==> src/rtl/fsm_seq_generator_pkg.sv <==
// Shared definitions for the serial pattern transmitter.
//   DEF_PAT_W / DEF_LEN_W / DEF_CNT_W : default widths for pattern, length and repeat count
//   state_t                           : FSM state encodings shared with the detector blocks
package fsm_seq_generator_pkg;

    localparam int unsigned DEF_PAT_W = 8;
    localparam int unsigned DEF_LEN_W = 4;
    localparam int unsigned DEF_CNT_W = 4;

    typedef enum logic [1:0] {
        ST_IDLE  = 2'b00,
        ST_SHIFT = 2'b01,
        ST_DONE  = 2'b10
    } state_t;

endpackage

==> src/rtl/fsm_seq_generator_piso_shift.sv <==
// Parallel-load, MSB-out shift register for the pattern transmitter.
// The loaded pattern is left-aligned so its first bit (din[dlen-1]) always sits at the MSB.
//   clk, rst    : clock, asynchronous active-high reset
//   load        : load left-aligned din[dlen-1:0]
//   shift       : advance one bit towards the MSB
//   clr         : synchronous clear
//   din, dlen   : pattern and effective length (1..PAT_W) for load
//   load_msb_c  : first bit that a load would present (combinational from din/dlen)
//   next_bit    : bit that becomes the MSB after the next shift
module fsm_seq_generator_piso_shift
    import fsm_seq_generator_pkg::*;
#(
    parameter int unsigned PAT_W = DEF_PAT_W,
    parameter int unsigned LEN_W = DEF_LEN_W
) (
    input  logic             clk,
    input  logic             rst,
    input  logic             load,
    input  logic             shift,
    input  logic             clr,
    input  logic [PAT_W-1:0] din,
    input  logic [LEN_W-1:0] dlen,
    output logic             load_msb_c,
    output logic             next_bit
);

    localparam logic [LEN_W-1:0] PAT_W_L = LEN_W'(PAT_W);

    logic [PAT_W-1:0] sreg;
    logic [PAT_W-1:0] aligned_c;

    // Move pattern[dlen-1:0] up against the MSB so the output tap never moves
    assign aligned_c  = din << (PAT_W_L - dlen);
    assign load_msb_c = aligned_c[PAT_W-1];
    assign next_bit   = sreg[PAT_W-2];

    // Rotate rather than shift in zeros; the tail is reloaded at each pass end anyway
    always_ff @(posedge clk or posedge rst) begin
        if (rst) begin
            sreg <= '0;
        end else if (clr) begin
            sreg <= '0;
        end else if (load) begin
            sreg <= aligned_c;
        end else if (shift) begin
            sreg <= {sreg[PAT_W-2:0], sreg[PAT_W-1]};
        end
    end

endmodule

==> src/rtl/fsm_seq_generator.sv <==
// Serial pattern transmitter: shifts a captured pattern out MSB-first, one bit per clock,
// repeating it repeat_n+1 times, then pulses done.
//   clk, rst  : clock, asynchronous active-high reset
//   start     : one-cycle request, accepted in IDLE or during the done cycle
//   pattern   : bits to send, pattern[len-1] first
//   len       : bits per pass; 0 or >PAT_W means PAT_W
//   repeat_n  : extra passes
//   abort     : synchronous cancel, wins over start
//   w         : serial data (0 whenever w_valid is low)
//   w_valid   : w carries a pattern bit
//   busy      : stream in progress
//   done      : one-cycle pulse after the final bit
module fsm_seq_generator
    import fsm_seq_generator_pkg::*;
#(
    parameter int unsigned PAT_W = DEF_PAT_W,
    parameter int unsigned LEN_W = DEF_LEN_W,
    parameter int unsigned CNT_W = DEF_CNT_W
) (
    input  logic             clk,
    input  logic             rst,
    input  logic             start,
    input  logic [PAT_W-1:0] pattern,
    input  logic [LEN_W-1:0] len,
    input  logic [CNT_W-1:0] repeat_n,
    input  logic             abort,
    output logic             w,
    output logic             w_valid,
    output logic             busy,
    output logic             done
);

    localparam logic [LEN_W-1:0] PAT_W_L = LEN_W'(PAT_W);

    state_t           state_q, state_d;
    logic [PAT_W-1:0] pat_q, pat_d;
    logic [LEN_W-1:0] len_q, len_d;
    logic [LEN_W-1:0] bit_cnt_q, bit_cnt_d;
    logic [CNT_W-1:0] pass_cnt_q, pass_cnt_d;
    logic             w_d, w_valid_d, busy_d, done_d;

    logic             sr_load, sr_shift, sr_clr;
    logic [PAT_W-1:0] sr_din;
    logic [LEN_W-1:0] sr_len;
    logic             sr_load_msb_c, sr_next_bit;
    logic             do_load;
    logic             go_idle;
    logic [LEN_W-1:0] eff_len_c;

    // Out-of-range lengths fall back to a full-width pass
    assign eff_len_c = (len == '0 || len > PAT_W_L) ? PAT_W_L : len;

    fsm_seq_generator_piso_shift #(
        .PAT_W (PAT_W),
        .LEN_W (LEN_W)
    ) u_piso (
        .clk        (clk),
        .rst        (rst),
        .load       (sr_load),
        .shift      (sr_shift),
        .clr        (sr_clr),
        .din        (sr_din),
        .dlen       (sr_len),
        .load_msb_c (sr_load_msb_c),
        .next_bit   (sr_next_bit)
    );

    // State register
    always_ff @(posedge clk or posedge rst) begin
        if (rst) begin
            state_q <= ST_IDLE;
        end else begin
            state_q <= state_d;
        end
    end

    // Next-state, counter and output decode
    always_comb begin
        state_d    = state_q;
        pat_d      = pat_q;
        len_d      = len_q;
        bit_cnt_d  = bit_cnt_q;
        pass_cnt_d = pass_cnt_q;
        w_d        = 1'b0;
        w_valid_d  = 1'b0;
        busy_d     = 1'b0;
        done_d     = 1'b0;
        sr_load    = 1'b0;
        sr_shift   = 1'b0;
        sr_clr     = 1'b0;
        sr_din     = pat_q;
        sr_len     = len_q;
        do_load    = 1'b0;
        go_idle    = 1'b0;

        case (state_q)
            ST_IDLE: begin
                if (start && !abort) begin
                    do_load = 1'b1;
                end
            end
            ST_SHIFT: begin
                if (abort) begin
                    go_idle = 1'b1;
                end else if (bit_cnt_q != '0) begin
                    sr_shift  = 1'b1;
                    w_d       = sr_next_bit;
                    w_valid_d = 1'b1;
                    busy_d    = 1'b1;
                    bit_cnt_d = bit_cnt_q - LEN_W'(1);
                end else if (pass_cnt_q != '0) begin
                    // Back-to-back pass: reload from the captured copy, no gap bit
                    sr_load    = 1'b1;
                    w_d        = sr_load_msb_c;
                    w_valid_d  = 1'b1;
                    busy_d     = 1'b1;
                    bit_cnt_d  = len_q - LEN_W'(1);
                    pass_cnt_d = pass_cnt_q - CNT_W'(1);
                end else begin
                    state_d = ST_DONE;
                    done_d  = 1'b1;
                end
            end
            ST_DONE: begin
                if (start && !abort) begin
                    do_load = 1'b1;
                end else begin
                    go_idle = 1'b1;
                end
            end
            default: begin
                go_idle = 1'b1;
            end
        endcase

        // Accept a new request: capture inputs and present the first bit next cycle
        if (do_load) begin
            state_d    = ST_SHIFT;
            pat_d      = pattern;
            len_d      = eff_len_c;
            pass_cnt_d = repeat_n;
            bit_cnt_d  = eff_len_c - LEN_W'(1);
            sr_load    = 1'b1;
            sr_din     = pattern;
            sr_len     = eff_len_c;
            w_d        = sr_load_msb_c;
            w_valid_d  = 1'b1;
            busy_d     = 1'b1;
        end

        if (go_idle) begin
            state_d    = ST_IDLE;
            pat_d      = '0;
            len_d      = '0;
            bit_cnt_d  = '0;
            pass_cnt_d = '0;
            sr_clr     = 1'b1;
        end
    end

    // Captured request, counters and registered outputs
    always_ff @(posedge clk or posedge rst) begin
        if (rst) begin
            pat_q      <= '0;
            len_q      <= '0;
            bit_cnt_q  <= '0;
            pass_cnt_q <= '0;
            w          <= 1'b0;
            w_valid    <= 1'b0;
            busy       <= 1'b0;
            done       <= 1'b0;
        end else begin
            pat_q      <= pat_d;
            len_q      <= len_d;
            bit_cnt_q  <= bit_cnt_d;
            pass_cnt_q <= pass_cnt_d;
            w          <= w_d;
            w_valid    <= w_valid_d;
            busy       <= busy_d;
            done       <= done_d;
        end
    end

endmodule
==> config.mk <==
export PLATFORM = asap7
export DESIGN_NAME = fsm_seq_generator
export DESIGN_NICKNAME = d
export VERILOG_FILES = /design/src/rtl/fsm_seq_generator_pkg.sv /design/src/rtl/fsm_seq_generator_piso_shift.sv /design/src/rtl/fsm_seq_generator.sv
export SDC_FILE = /design/constraint.sdc
export NUM_CORES = 1
export LEC_CHECK = 0
export ABC_AREA = 1
export BUFFER_PORTS_ARGS = -buffer_cell BUFx2_ASAP7_75t_R
export CORE_ASPECT_RATIO = 0.8
export CORE_MARGIN = 1
export CORE_UTILIZATION = 55
export CORNER = TC
export DETAILED_ROUTE_END_ITERATION = 8
export GPL_ROUTABILITY_DRIVEN = 0
export PLACE_DENSITY = 0.76
export SLEW_MARGIN = 20
export SYNTH_ARGS = -nofsm -noshare
export SYNTH_HDL_FRONTEND = slang
export SYNTH_SLANG_ARGS = --single-unit
==> constraint.sdc <==
# times in ps, capacitances in fF
create_clock -name clk -period 1009 [get_ports clk]
set_input_delay 0 -clock clk [delete_from_list [all_inputs] [get_ports clk]]
set_output_delay 0 -clock clk [all_outputs]
set_load 1 [all_outputs]
==> results.md <==
* Max Cap Viol at 0
* First DRT Iteration DRCs at 21
* Synth top area share at 0.3695
* Final net count at around 360
* Commonest non-fill, non-tap cell in the layout: BUFx2
* Post-synthesis simple-gate area fraction at 0.3002
* Avg Inst Size Synth at 0.1328 µm²
* Adder-cell area share of the yosys netlist at 0
* Post-CTS resize count at 0
* Post-synthesis cell count at 255
* Multi-input logic area at 18.56 µm²
* Worst-path cell chain: NAND2x2 > NOR2x1 > NAND2x1 > OAI21x1 > XOR2x2 > INVx2 > NOR2x2 > AOI21x1 > OAI21x1
* Status: finished clean
* CP Launch Type: flop
* Tcrit/Tclk final at 0.4650
* Slowest stage cell, crit path: NOR2x1
* WP buf/inv at 1
* Leakage at 0.02596 µW
* Register area at 12.51 µm²
* Async SR Flop Fraction at 1.000
* Vias in the first global route at about 2400
* Critical path type: reg -> reg
* Worst-margin pin slew at 209.4 ps
* Top FF cell, synth: DFFASRHQNx1
* Vias per inst at between 6 and 7
* Remaining DRCs at 0
* Post-Route WL at 617 µm
* Post-synthesis xor/xnor area fraction at 0.02842
* Setup Fix Bufs, Post-CTS at 0
* Overall global routing resource usage at 0.08688
* Share of cells above drive strength 1 at 0.2456
* DR vias at 2381
* VDD IR max at 1.527 mV
* Row cnt at 25
* Worst min path class: in -> reg
* Delay of the slowest critical-path stage at 93 ps
* CTS clk-pin slew, worst paths at roughly 35 ps
* Data arrival, critical path at 502 ps
* Final core occ at 0.6880
* Netlist cell types at 32
* Pwr Density at ~6000 mW/mm²
* CP Max Fanout at 22
* Setup TNS at 0 ps
* Achievable Freq at between 2 and 2.5 GHz
* Clock Skews at about 5.5 ps
* Core area at 58.68 µm²
* Diode count at 0
* Final Total Pwr at between 200 and 250 µW
* Synthesized flop and latch total at 33
* Post-route ant nets at 0
* Die ar. at 97.12 µm²
* Estimated wirelength of the detail-placed design at 446.3 µm
* Dominant cell type by area after synthesis: DFFASRHQNx1
* WL/cell at between 1.5 and 2 µm
* Worst slew margin at 0.3456
* DIE HEIGHT at 9.017 µm
* Syn Std Cell Area at between 30 and 40 µm²
* Required @ worst endpoint at 1041 ps
* Clock Tree Root: BUFx2
* P&R area growth vs syn at 19.25%
* Final setup viols at 0
* CP top delay family: simple AND/OR/NAND/NOR gates
* Register area share after synthesis at 0.3695
* Most common cell on crit path: OAI21x1
* CTS tree: done
* CTS buffer count at 5
* DR pass1 iterations at 3
* Unrepaired setup endpoints after global routing: false
* PortBufs at 23
* Crit path time final at 469.2 ps
* H-tree Lvls at 2
* Starting Density at 0.5769
* Max-slew violations at 0
* Fill count at 353
* First-pass GRT wire length at ~1100 µm
* Dominant cells by area after synthesis: DFFASRHQNx1, OAI21x1, NOR2x1, NAND2x1, AOI21x1
* CTS Sinks at 33
* Most frequent cells in the layout: BUFx2, NOR2x1, NAND2x1
* Die W at 10.77 µm
* Main combinational cell family by area after synthesis: simple AND/OR/NAND/NOR gates
* Clk buf depth at 2
* Clk Latency, worst-skew pair at between 50 and 60 ps
* Final global-route overflow total at 0
* IO Pins at 24
* Compound-gate portion of the synthesized area at 0.2196
* Largest net degree at the start of global routing at 34
* YS warnings at 1
* Final hold vios at 0
* CP endpoint kind: flop
cell families (layout without fill, tap and decap cells):
logic type,count (synthesis),in the layout
flops,33,33
compound gates,62,62
simple gates,108,108
other cells,1,33
xor+xnor,6,6
buf+inv,45,96
Yosys cell counts (2+ instances only):
cell         count
AOI21x1         13
OR3x1           11
NAND2x1         34
NAND3x1          4
AND3x1           4
OAI21x1         33
NOR2x1          38
INVx1           33
AO21x1           5
AO22x1           6
AOI221x1         2
AOI22x1          2
AND2x2          10
XOR2x2           4
BUFx6f           2
DFFASRHQNx1     33
BUFx2            5
XNOR2x2          2
registers in the layout, indices dropped and copies added (netlist names):
| signal | flops |
|---|---|
| pat_q | 8 |
| u_piso.sreg | 8 |
| bit_cnt_q | 4 |
| len_q | 4 |
| pass_cnt_q | 4 |
| state_q | 2 |
| busy | 1 |
| done | 1 |
| w | 1 |
cell type report:
type	count	share of cell area
Clock buffer	7	0.01914
Clock inverter	1	0.002167
Inverter	36	0.04298
Multi-Input combinational cell	176	0.4597
Sequential cell	33	0.3099
Tap cell	50	0.03611
Tie cell	33	0.03575
Timing Repair Buffer	52	0.09426
what timing repair did:
item / in CTS / in global routing
hold endpoints to repair: 45 / 0
hold buffers: 28 / 0
setup endpoints to repair: 0 / 0
worst min-delay path: stages:
cell and delay [ps]:
BUFx2 17, NAND2x1 17, NOR2x1 16, NOR2x1 15
NOR2x1 10
layer usage:
metal	wire length, µm	global-route usage
M3	310	0.1826
M5	21	0.02622
M6	0	0
M4	54	0.02436
M2	232	0.1884
M7	0	0
where the power goes:
group	switching, µW	internal (µW)	total, µW
Combinational	89.4	55.0	144
Sequential	10.1	54.6	64.7
Clock	14.2	13.8	28.0
Total	114	123	237
stage by stage:
stage | cell area [µm²] | hold WS (ps) | instances | worst slack, ps
3_5_place_dp | 37.47 | 25.58 | 352 | 546.0
6_report | 40.37 | 1.625 | 388 | 539.8
5_1_grt | 40.37 | 0.2059 | 388 | 520.6
4_1_cts | 40.37 | 1.307 | 388 | 543.7
3_3_place_gp | 37.47 | 25.53 | 352 | 553.7
2_1_floorplan | 35.25 | 7.206 | 287 | 658.0
final timing paths:
| check | start | slack, ps | endpoint | depth (start not counted) |
|---|---|---|---|---|
| min | len[1] | 2 | len_q[1]$_DFF_PP0_ | 5 |
| max | state_q[0]$_DFFE_PP0P_ | 540 | u_piso.sreg[2]$_DFFE_PP0P_ | 9 |
| min in group asynchronous | rst | 9 | u_piso.sreg[2]$_DFFE_PP0P_ | 5 |
| max reg2reg | state_q[0]$_DFFE_PP0P_ | 540 | u_piso.sreg[2]$_DFFE_PP0P_ | 9 |
| max in group asynchronous | rst | 966 | pat_q[2]$_DFF_PP0_ | 5 |
| min reg2reg | bit_cnt_q[3]$_DFFE_PP0P_ | 63 | bit_cnt_q[3]$_DFFE_PP0P_ | 1 |
Note: power is estimated with default switching activity, not from simulation.
